--- src/rtl/cpld_parity_pkg.sv ---
// Shared definitions for the XOR-parity serial link (receiver and transmitter).
package cpld_parity_pkg;

    typedef enum logic [1:0] {
        ST_IDLE = 2'b00,
        ST_DATA = 2'b01,
        ST_PAR  = 2'b10
    } state_e;

    localparam int unsigned PAR_EVEN = 0;
    localparam int unsigned PAR_ODD  = 1;

    // Bits needed to represent values 0..v-1.
    function automatic int unsigned clog2(input int unsigned v);
        int unsigned r;
        r = 0;
        while ((1 << r) < v) r++;
        return (r == 0) ? 1 : r;
    endfunction

endpackage

--- src/rtl/cpld_sipo_shreg.sv ---
// Serial-in/parallel-out shift register with a load-first (clearing) input and selectable direction.
module cpld_sipo_shreg #(
    parameter int unsigned W = 8
) (
    input  logic         clk,
    input  logic         rst,
    input  logic         en_i,
    input  logic         load_i,
    input  logic         msb_first_i,
    input  logic         si_i,
    output logic [W-1:0] q_o
);

    localparam int unsigned TOP = W - 1;

    logic [W-1:0] q_q;
    logic [W-1:0] load_val;
    logic [W-1:0] shift_val;

    // MSB-first shifts toward the MSB with new bits at [0]; LSB-first enters at [W-1] and moves down.
    always_comb begin
        load_val  = msb_first_i ? W'(si_i) : (W'(si_i) << TOP);
        shift_val = msb_first_i ? ((q_q << 1) | W'(si_i))
                                : ((q_q >> 1) | (W'(si_i) << TOP));
    end

    always_ff @(posedge clk or posedge rst) begin
        if (rst) begin
            q_q <= '0;
        end else if (load_i) begin
            q_q <= load_val;
        end else if (en_i) begin
            q_q <= shift_val;
        end
    end

    assign q_o = q_q;

endmodule

--- src/rtl/cpld_parity_rx.sv ---
// Serial XOR-parity receiver: deserialises DATA_W bits plus parity and flags parity/framing errors.
module cpld_parity_rx
    import cpld_parity_pkg::*;
#(
    parameter int unsigned DATA_W    = 8,
    parameter int unsigned ODD       = PAR_EVEN,
    parameter int unsigned MSB_FIRST = 0
) (
    input  logic              CK,
    input  logic              CD,
    input  logic              SI,
    input  logic              SV,
    input  logic              SOF,
    output logic [DATA_W-1:0] DO,
    output logic              DV,
    output logic              PERR,
    output logic              FERR,
    output logic              BUSY
);

    localparam int unsigned     CNT_W     = clog2(DATA_W + 1);
    localparam logic [CNT_W-1:0] CNT_LAST = CNT_W'(DATA_W);
    localparam logic            PAR_SENSE = (ODD == PAR_ODD);
    localparam logic            MSB_SEL   = (MSB_FIRST != 0);

    state_e              state_q, state_d;
    logic                acc_q, acc_d;
    logic [CNT_W-1:0]    cnt_q, cnt_d;
    logic [DATA_W-1:0]   do_q, do_d;
    logic                dv_q, dv_d;
    logic                perr_q, perr_d;
    logic                ferr_q, ferr_d;
    logic                busy_q;
    logic                sr_en, sr_load;
    logic [DATA_W-1:0]   sr_q;
    logic [CNT_W-1:0]    cnt_inc;

    cpld_sipo_shreg #(.W(DATA_W)) u_shreg (
        .clk         (CK),
        .rst         (CD),
        .en_i        (sr_en),
        .load_i      (sr_load),
        .msb_first_i (MSB_SEL),
        .si_i        (SI),
        .q_o         (sr_q)
    );

    assign cnt_inc = cnt_q + CNT_W'(1);

    always_comb begin
        state_d = state_q;
        acc_d   = acc_q;
        cnt_d   = cnt_q;
        do_d    = do_q;
        dv_d    = 1'b0;
        perr_d  = 1'b0;
        ferr_d  = 1'b0;
        sr_en   = 1'b0;
        sr_load = 1'b0;
        if (SV) begin
            if (SOF) begin
                // SOF always restarts; a frame in flight is reported as aborted.
                ferr_d  = (state_q != ST_IDLE);
                sr_load = 1'b1;
                acc_d   = SI;
                cnt_d   = CNT_W'(1);
                state_d = (DATA_W == 1) ? ST_PAR : ST_DATA;
            end else begin
                unique case (state_q)
                    ST_IDLE: ;
                    ST_DATA: begin
                        sr_en = 1'b1;
                        acc_d = acc_q ^ SI;
                        cnt_d = cnt_inc;
                        if (cnt_inc == CNT_LAST) state_d = ST_PAR;
                    end
                    ST_PAR: begin
                        do_d    = sr_q;
                        dv_d    = 1'b1;
                        perr_d  = acc_q ^ SI ^ PAR_SENSE;
                        cnt_d   = '0;
                        state_d = ST_IDLE;
                    end
                    default: state_d = ST_IDLE;
                endcase
            end
        end
    end

    always_ff @(posedge CK or posedge CD) begin
        if (CD) begin
            state_q <= ST_IDLE;
            acc_q   <= 1'b0;
            cnt_q   <= '0;
            do_q    <= '0;
            dv_q    <= 1'b0;
            perr_q  <= 1'b0;
            ferr_q  <= 1'b0;
            busy_q  <= 1'b0;
        end else begin
            state_q <= state_d;
            acc_q   <= acc_d;
            cnt_q   <= cnt_d;
            do_q    <= do_d;
            dv_q    <= dv_d;
            perr_q  <= perr_d;
            ferr_q  <= ferr_d;
            busy_q  <= (state_d != ST_IDLE);
        end
    end

    assign DO   = do_q;
    assign DV   = dv_q;
    assign PERR = perr_q;
    assign FERR = ferr_q;
    assign BUSY = busy_q;

endmodule

--- config.mk ---
export PLATFORM = ihp-sg13g2
export DESIGN_NAME = cpld_parity_rx
export DESIGN_NICKNAME = d
export VERILOG_FILES = /design/src/rtl/cpld_parity_pkg.sv /design/src/rtl/cpld_sipo_shreg.sv /design/src/rtl/cpld_parity_rx.sv
export SDC_FILE = /design/constraint.sdc
export NUM_CORES = 1
export LEC_CHECK = 0
export BUFFER_PORTS_ARGS = -buffer_cell sg13g2_buf_4
export CORE_MARGIN = 20
export CORE_UTILIZATION = 55
export DETAILED_ROUTE_END_ITERATION = 12
export GPL_TIMING_DRIVEN = 1
export PLACE_DENSITY_LB_ADDON = 0.25
export REMOVE_ABC_BUFFERS = 1
export SLEW_MARGIN = 20
export SYNTH_ARGS = -nofsm -noshare
export SYNTH_HDL_FRONTEND = slang
export SYNTH_SLANG_ARGS = --single-unit
export TNS_END_PERCENT = 50
--- constraint.sdc ---
create_clock -name CK -period 1.3 [get_ports CK]
set_clock_uncertainty 0.15 [all_clocks]
set_input_delay 0.065 -clock CK [delete_from_list [all_inputs] [get_ports CK]]
set_output_delay 0.065 -clock CK [all_outputs]
set_load 0.005 [all_outputs]
==> results of run 1 <==
-- area by class of cell --
class / count / area, µm² / share of cell area
clock buffer: 5 / 45.36 / 0.01810
clock inverter: 1 / 5.443 / 0.002172
sequential: 27 / 1323 / 0.5279
inverter: 14 / 81.65 / 0.03259
timing repair buffer: 28 / 355.6 / 0.1419
multi-input combinational: 63 / 694.9 / 0.2773
-- placed cells by master (no fill, tap or decap) --
cell / netlist / layout
buf_2: 1 / 5
and2_1: 3 / 3
nor2b_2: 1 / 1
nand3b_1: 1 / 1
a21o_1: 1 / 1
nor3_2: 1 / 1
inv_4: 1 / 1
nand3_1: 3 / 3
inv_1: 13 / 14
mux2_1: 9 / 9
a21oi_1: 5 / 5
dlygate4sd3_1: 0 / 4
or3_1: 1 / 1
dfrbpq_1: 27 / 27
buf_4: 2 / 16
xnor2_1: 1 / 1
nand2b_1: 3 / 3
nor2_1: 2 / 2
nor3_1: 1 / 1
nand2_1: 9 / 9
nand2_2: 2 / 2
a22oi_1: 8 / 8
nor2b_1: 1 / 1
o21ai_1: 8 / 8
buf_1: 0 / 8
a221oi_1: 3 / 3
-- cells by family (layout without fill, tap and decap cells) --
kind of cell,count (synthesis),after routing,share of synthesized area
compound gates,25,25,0.1183
xor+xnor,1,1,0.006580
buf+inv,19,48,0.08554
flops,27,27,0.5996
mux,9,9,0.07402
simple gates,28,28,0.1160
-- state kept, by name, summed over array words and instances (netlist names) --
name / cells
state_q: 2
acc_q: 1
BUSY: 1
PERR: 1
FERR: 1
u_shreg.q_o: 8
DV: 1
cnt_q: 4
DO: 8
-- layer usage --
layer	vias up	track usage	part of all wire
Metal1	450	-	-
Metal2	371	0.1255	0.58
Metal3	18	0.06413	0.40
Metal4	0	0	0.015
Metal5	-	0	0
-- power by group through the flow --
stage	Combinational, mW	Clock, mW	Sequential (mW)
3_5_place_dp	0.238	0	1.36
5_1_grt	0.271	0.275	1.35
2_1_floorplan	0.165	0	1.34
3_3_place_gp	0.230	0	1.35
4_1_cts	0.246	0.250	1.33
6_report	0.246	0.240	1.33
-- metrics by stage --
stage / cell area (µm²) / setup slack (ns) / util / hold slack, ns / power [mW]
after floorplan: 2099 / 0.1684 / - / -0.003873 / 1.505
after detailed placement: 2390 / 0.1754 / 0.6283 / 0.1084 / 1.597
after global placement: 2390 / 0.2030 / 0.6283 / 0.09731 / 1.583
after CTS: 2506 / 0.08677 / 0.6589 / 0.1828 / 1.830
after global routing: 2506 / 0.03501 / 0.6589 / 0.1963 / 1.891
final: 2506 / 0.08705 / 0.6589 / 0.1791 / 1.821
-- repair_timing --
| action | 4_1_cts | 5_1_grt |
|---|---|---|
| endpoints found under the hold margin | 14 | 0 |
| hold buffers | 4 | 0 |
| setup endpoints to repair | 0 | 0 |
-- worst min path at each step --
stage,cells past startpoint,start,to
floorplan,1,SOF,cnt_q[3]
CTS,1,DO[1],DO[1]
global placement,3,SI,acc_q
detailed placement,3,SI,acc_q
finish,1,DO[2],DO[2]
global route,1,DO[6],DO[6]
-- critical path, delay by kind of cell --
| family | cells | cell delay [ns] |
|---|---|---|
| buffers and inverters | 4 | 0.75 |
| muxes | 1 | 0.20 |
| and+or+nand+nor | 1 | 0.14 |
==> metrics, run 1 <==
setup TNS 0 ns; GP Congestion 0.4727; Crit path arrival time 1.16 ns; Peak Freq 824.4 MHz; period utilization 0.9330; Critical Path End Type flop; wire length on Metal2 between 1.5 and 2 mm; Unique masters post-synth 26; Worst Tran Pin Value 0.2363 ns; CP Launch Type primary input; initial antenna violation count 0; die width 103.3 µm; headroom to the max-slew limit 0.9058; Crit Path Max Fanout 8; reg2reg end acc_q; vias in the first global route 858; CTS buffer count 5; Yosys reg bits 27; sequential share of the synthesized area 0.5996; Reg clk slew, reported paths roughly 0.070 ns; slowest CP cell dlygate4sd3_1; Post-Syn Instances 109; RSZ-0062 raised after global routing no; most common cell in the netlist dfrbpq_1; post-route ant nets 0; residual DRC count 0; Metal4 routed WL 47 µm; CTS tree built; Area growth, synth to finish 13.57%; number of nets in the layout about 140; n_diodes 0; n_taps 0; Max-Cap Viols 0; placed cells 128; outcome complete, no violations; final hold vios 0; initial core utilization 0.5802; Root Buffer buf_2; first-pass GRT wire length 5.299 mm; largest net degree at the start of global routing 9; clock network power share 0.132; post-CTS sizing 0; HPWL Detailed 2.480 mm; crit path to DO[5]; vias per cell 6.080; FF-to-FF setup slack 0.15 ns; GRT overflow 0; dominant synthesized flop cell dfrbpq_1; Tot GR Track Use 0.04533; floorplan row count 16; First-pass DRT Iterations 4; Seq pwr share 0.733; HP Class flop to flop; # fillers 178; H-tree depth 2; VDD IR max 6.485 mV; Internal between 1 and 1.5 mW; vias 839; Iteration-0 DRC Markers 60; post-DR wirelength/cell 23.03 µm; Die ar. ~11000 µm²; Syn Std Cell Area roughly 2200 µm²; Worst EP required 1.24 ns; pins over their fanout limit 0; Gate power share 0.135; worst reg2reg path depth 4; core area 3803 µm²; switching pwr 0.3602 mW; maximum clock insertion buffer count 2; Power Density about 730 nW/µm²; die height between 100 and 150 µm; # Post-CTS Setup Buffers 0; Port-buffer cells 16; CP startpoint SV; FF-to-FF Start state_q[0]; Ports 17; Critical Path, Cell by Cell dlygate4sd3_1 -> buf_4 -> inv_1 -> or3_1 -> buf_1 -> mux2_1; Warnings, synthesis 1; Switching Share 0.1978; max-slew violations 0; Metal3 wire length 1.273 mm; Sink Count 27; Worst-Skew Late Latency 0.21 ns; largest area contributor in the netlist dfrbpq_1; Setup violations, final 0; CP max stage delay 0.36 ns; Area contributors post-synth dfrbpq_1 (60%), mux2_1 (7.4%), a22oi_1 (3.9%); Leak 97.95 nW; Mapped Avg Cell Area approximately 20 µm²; fin cells 138; commonest cells in the netlist dfrbpq_1 (27), inv_1 (13), mux2_1 (9), nand2_1 (9); critical path class primary input to flop; Detailed Route WL around 3.2 mm; share of the synthesized area in the top cell type 0.5996; share of cells above drive strength 1 0.1884; crit path time final 1.213 ns
No activity file was read; power rests on OpenSTA's default activity.
==> run 2, diff against run 1 <==
CAP_MARGIN = 20   (was default)
PLACE_DENSITY_LB_ADDON = 0.05   (was 0.25)
==> metrics, run 2 (synthesis results as in run 1) <==
crit path time final roughly 1.2 ns; vias per cell between 5 and 6; Root Buffer buf_2; Worst EP required 1.25 ns; HPWL Detailed ~2.4 mm; Iteration-0 DRC Markers 24; initial antenna violation count 0; FF-to-FF Start state_q[0]; min setup slack post-route 0.07072 ns; Port-buffer cells 16; first-pass GRT wire length approximately 5 mm; outcome complete, no violations; Critical Path, Cell by Cell dlygate4sd3_1 -> buf_4 -> inv_1 -> or3_1 -> buf_1 -> mux2_1; Metal4 routed WL 42 µm; FF-to-FF setup slack 0.15 ns; CP startpoint SV; Worst-Skew Late Latency 0.21 ns; CTS tree built; # Post-CTS Setup Buffers 0; die height approximately 100 µm; Crit path arrival time 1.18 ns; CTS buffer count 5; post-CTS sizing 0; Worst Tran Pin Value 0.2404 ns; # fillers approximately 190; CP Launch Type primary input; critical path class primary input to flop; First-pass DRT Iterations 4; wire length on Metal2 1.784 mm; Critical Path End Type flop; largest net degree at the start of global routing 9; fin cells 138; Reg clk slew, reported paths 0.07 ns; Peak Freq between 800 and 900 MHz; maximum clock insertion buffer count 2; Crit Path Max Fanout 8; die width 103.3 µm; VDD IR max between 3 and 4 mV; headroom to the max-slew limit 0.9041; Max-Cap Viols 0; core area between 3000 and 4000 µm²; Die ar. 10680 µm²; RSZ-0062 raised after global routing no; Metal3 wire length around 1.3 mm; initial core utilization 0.5802; crit path to DO[1]; HP Class flop to flop; post-route ant nets 0; Power Density slightly above 700 nW/µm²; CP max stage delay 0.36 ns; share of cells above drive strength 1 0.1884; worst reg2reg path depth 5; Util after Layout 0.6589; Ports 17; setup TNS 0 ns; GRT overflow 0; total power 1.820 mW; Area growth, synth to finish 13.57%; pins over their fanout limit 0; residual DRC count 0; final hold vios 0; vias 809; max-slew violations 0; n_taps 0; WHS Path Cells 2; GP Congestion 0.4790; multi-input logic area 694.9 µm²; slowest CP cell dlygate4sd3_1; reg2reg end u_shreg.q_o[0]; Sink Count 27; Leak just under 100 nW; H-tree depth 2; period utilization 0.9456; most common cell after layout, fill and taps aside dfrbpq_1; n_diodes 0; number of nets in the layout 144; Tot GR Track Use 0.04474; floorplan row count 16; commonest cells after routing, fill and taps aside dfrbpq_1 (27), buf_4 (16), inv_1 (14); placed cells 128; Storage cell area about 1300 µm²; post-DR wirelength/cell 22.49 µm; vias in the first global route ~840; Setup violations, final 0; Detailed Route WL 3.103 mm; pre-CTS WS 0.1874 ns
## run 2: routing by layer
metal | vias to the layer above | part of all wire | global-route usage
Metal3 | 11 | 0.41 | 0.06312
Metal5 | - | 0 | 0
Metal1 | 449 | - | -
Metal2 | 349 | 0.57 | 0.1241
Metal4 | 0 | 0.014 | 0
## run 2: stage by stage
stage                     cell area, µm²  hold WS (ns)
after global routing                2506        0.1863
final                               2506        0.1695
after detailed placement            2390       0.09795
after floorplan                     2099     -0.003873
after global placement              2390       0.09814
after CTS                           2506        0.1733
## run 2: worst min path at each step
| stage | to | slack [ns] | startpoint |
|---|---|---|---|
| 6_report | u_shreg.q_o[3] | 0.17 | u_shreg.q_o[4] |
| 5_1_grt | u_shreg.q_o[3] | 0.19 | u_shreg.q_o[4] |
| 4_1_cts | u_shreg.q_o[3] | 0.17 | u_shreg.q_o[4] |
| 3_5_place_dp | acc_q | 0.1 | SI |
| 3_3_place_gp | acc_q | 0.1 | SI |
| 2_1_floorplan | cnt_q[3] | -0.004 | SOF |
## run 2: critical path, delay by kind of cell
kind | cells | cell delay, ns
AND/OR/NAND/NOR | 1 | 0.14
buffers and inverters | 4 | 0.76
multiplexers | 1 | 0.20
## run 2: final cells by class
cell class / instances / share of cell area
sequential: 27 / 0.5279
multi-input combinational: 63 / 0.2773
timing repair buffer: 28 / 0.1419
inverter: 14 / 0.03259
clock buffer: 5 / 0.01810
clock inverter: 1 / 0.002172
## run 2: power by group
part | internal (mW) | switching, mW
sequential | 1.26 | 0.0731
combinational | 0.125 | 0.122
clock | 0.0797 | 0.164
total | 1.46 | 0.360
## run 2: repair_timing
action,CTS,global route
endpoints found under the hold margin,14,0
setup endpoints to repair,0,0
hold buffers,4,0
==> run 3, diff against run 2 <==
ABC_AREA = 1   (was default)
CORE_AREA = 20 20 83 86   (was default)
CORE_MARGIN = default   (was 20)
CORE_UTILIZATION = default   (was 55)
DIE_AREA = 0 0 103 106   (was default)
==> metrics, run 3 <==
post-route ant nets 0; Crit path arrival time 1.08 ns; FF-to-FF Start state_q[0]; GRT overflow 0; floorplan row count 16; # fillers 195; Port-buffer cells 16; Critical Path, Cell by Cell dlygate4sd3_1 -> buf_4 -> inv_4 -> nor2_2 -> nor2b_2 -> inv_4 -> nand2_2 -> buf_1 -> o21ai_1; Metal3 wire length between 1 and 1.5 mm; CP Launch Type primary input; Tot GR Track Use 0.04325; most common cell after layout, fill and taps aside nand2_1; commonest cells after routing, fill and taps aside nand2_1 (33), dfrbpq_1 (27), inv_1 (21); Yosys reg bits 27; Unique masters post-synth 16; core area 3774 µm²; Max-Cap Viols 0; Worst EP required 1.23 ns; GP Congestion approximately 0.47; largest area contributor in the netlist dfrbpq_1; Syn Std Cell Area 2110 µm²; Crit Path Max Fanout 7; Peak Freq 868.3 MHz; CTS buffer count 5; post-DR wirelength/cell 19.45 µm; initial antenna violation count 0; First-pass DRT Iterations 4; dominant synthesized flop cell dfrbpq_1; Metal4 routed WL 62 µm; # Post-CTS Setup Buffers 0; Die ar. 10920 µm²; sequential share of the synthesized area 0.6268; initial core utilization 0.5591; maximum clock insertion buffer count 2; H-tree depth 2; most frequent cell on the critical path inv_4; Root Buffer buf_2; CTS tree built; period utilization 0.8859; Worst-Skew Late Latency 0.21 ns; n_diodes 0; FF-to-FF setup slack 0.25 ns; critical path class primary input to flop; final hold vios 0; Final Instance Area 2491 µm²; Area contributors post-synth dfrbpq_1 (63%), nand2_1 (11%), o21ai_1 (7.7%); max-slew violations 0; Setup violations, final 0; Crit path max-delay family buffers and inverters; reg2reg end DO[2]; die height 106 µm; outcome complete, no violations; VDD IR max roughly 3.1 mV; Iteration-0 DRC Markers 38; number of nets in the layout 164; vias per cell 5.291; Worst Tran Pin Value around 0.20 ns; RSZ-0062 raised after global routing no; DP Area between 2000 and 2500 µm²; commonest cells in the netlist nand2_1 (33), dfrbpq_1 (27), inv_1 (20), o21ai_1 (18); largest net degree at the start of global routing 9; Leak just over 90 nW; wire length on Metal2 1.685 mm; share of the synthesized area in the top cell type 0.6268; Ports 17; CP max stage delay roughly 0.35 ns; crit path time final 1.152 ns; setup TNS 0 ns; worst reg2reg path depth 6; WP buf/inv 5; share of cells above drive strength 1 0.1835; Mapped Avg Cell Area between 15 and 20 µm²; Area growth, synth to finish 18.06%; Warnings, synthesis 1; n_taps 0; HPWL Detailed 2.397 mm; Critical Path End Type flop; Sink Count 27; Post-Syn Instances 126; residual DRC count 0; first-pass GRT wire length 5.025 mm; pins over their fanout limit 0; headroom to the max-slew limit 0.9207; vias roughly 840; slowest CP cell dlygate4sd3_1; Power Density 636.7 nW/µm²; most common cell in the netlist nand2_1; Reg clk slew, reported paths 0.08 ns; vias in the first global route 847; Detailed Route WL roughly 3.1 mm; HP Class primary input to async pin; die width 103 µm
## run 3: kinds of logic after synthesis
kind of cell	after synthesis	share of synthesized area
xor gates and xnor gates	2	0.01376
AOI/OAI and AO/OA	23	0.09888
and+or+nand+nor	51	0.1943
buffers and inverters	23	0.06621
DFF	27	0.6268
## run 3: timing repair
item                      CTS  global route
hold buffers                3             0
gates resized for setup     0             0
hold endpoints to repair   12             0
## run 3: stage by stage
stage          instances  power [mW]  setup slack [ns]  hold WS (ns)    util
3_3_place_gp         149       1.364            0.2893       0.09085  0.6337
2_1_floorplan        125       1.314            0.3907       0.01439       -
5_1_grt              158       1.643            0.1143       0.04390  0.6601
4_1_cts              158       1.598            0.1523       0.03781  0.6601
6_report             158       1.586            0.1483       0.03565  0.6601
3_5_place_dp         149       1.368            0.2872       0.09430  0.6337
## run 3: layout make-up
type | count | area (µm²) | share of cell area
sequential | 27 | 1323 | 0.5310
timing repair buffer | 27 | 339.3 | 0.1362
clock inverter | 1 | 5.443 | 0.002185
inverter | 22 | 130.6 | 0.05244
multi-input combinational | 76 | 647.7 | 0.2600
clock buffer | 5 | 45.36 | 0.01821
## run 3: worst max path at each step
stage,cells past startpoint,slack [ns],startpoint,to
floorplan,7,0.39,state_q[1],u_shreg.q_o[7]
global route,8,0.11,SV,BUSY
global placement,7,0.29,SV,BUSY
detailed placement,6,0.29,state_q[1],BUSY
finish,9,0.15,SV,u_shreg.q_o[1]
CTS,8,0.15,SV,BUSY
## run 3: where the power goes
part / switching (mW) / total (mW) / internal (mW)
clock: 0.158 / 0.237 / 0.0797
sequential: 0.0259 / 1.21 / 1.19
combinational: 0.0726 / 0.137 / 0.0642
## run 3: worst reg2reg max path, stage by stage, from the launching register on
cell      delay [ns]
dfrbpq_1        0.20
inv_1           0.07
nand2_1         0.09
inv_1           0.06
nand2_2         0.08
buf_1           0.15
o21ai_1         0.11
## run 3: routing by layer
| metal | vias to the layer above | share of wire | GRT usage |
|---|---|---|---|
| Metal5 | - | 0 | 0 |
| Metal4 | 0 | 0.020 | 0 |
| Metal3 | 13 | 0.43 | 0.06748 |
| Metal2 | 346 | 0.55 | 0.1122 |
| Metal1 | 477 | - | - |
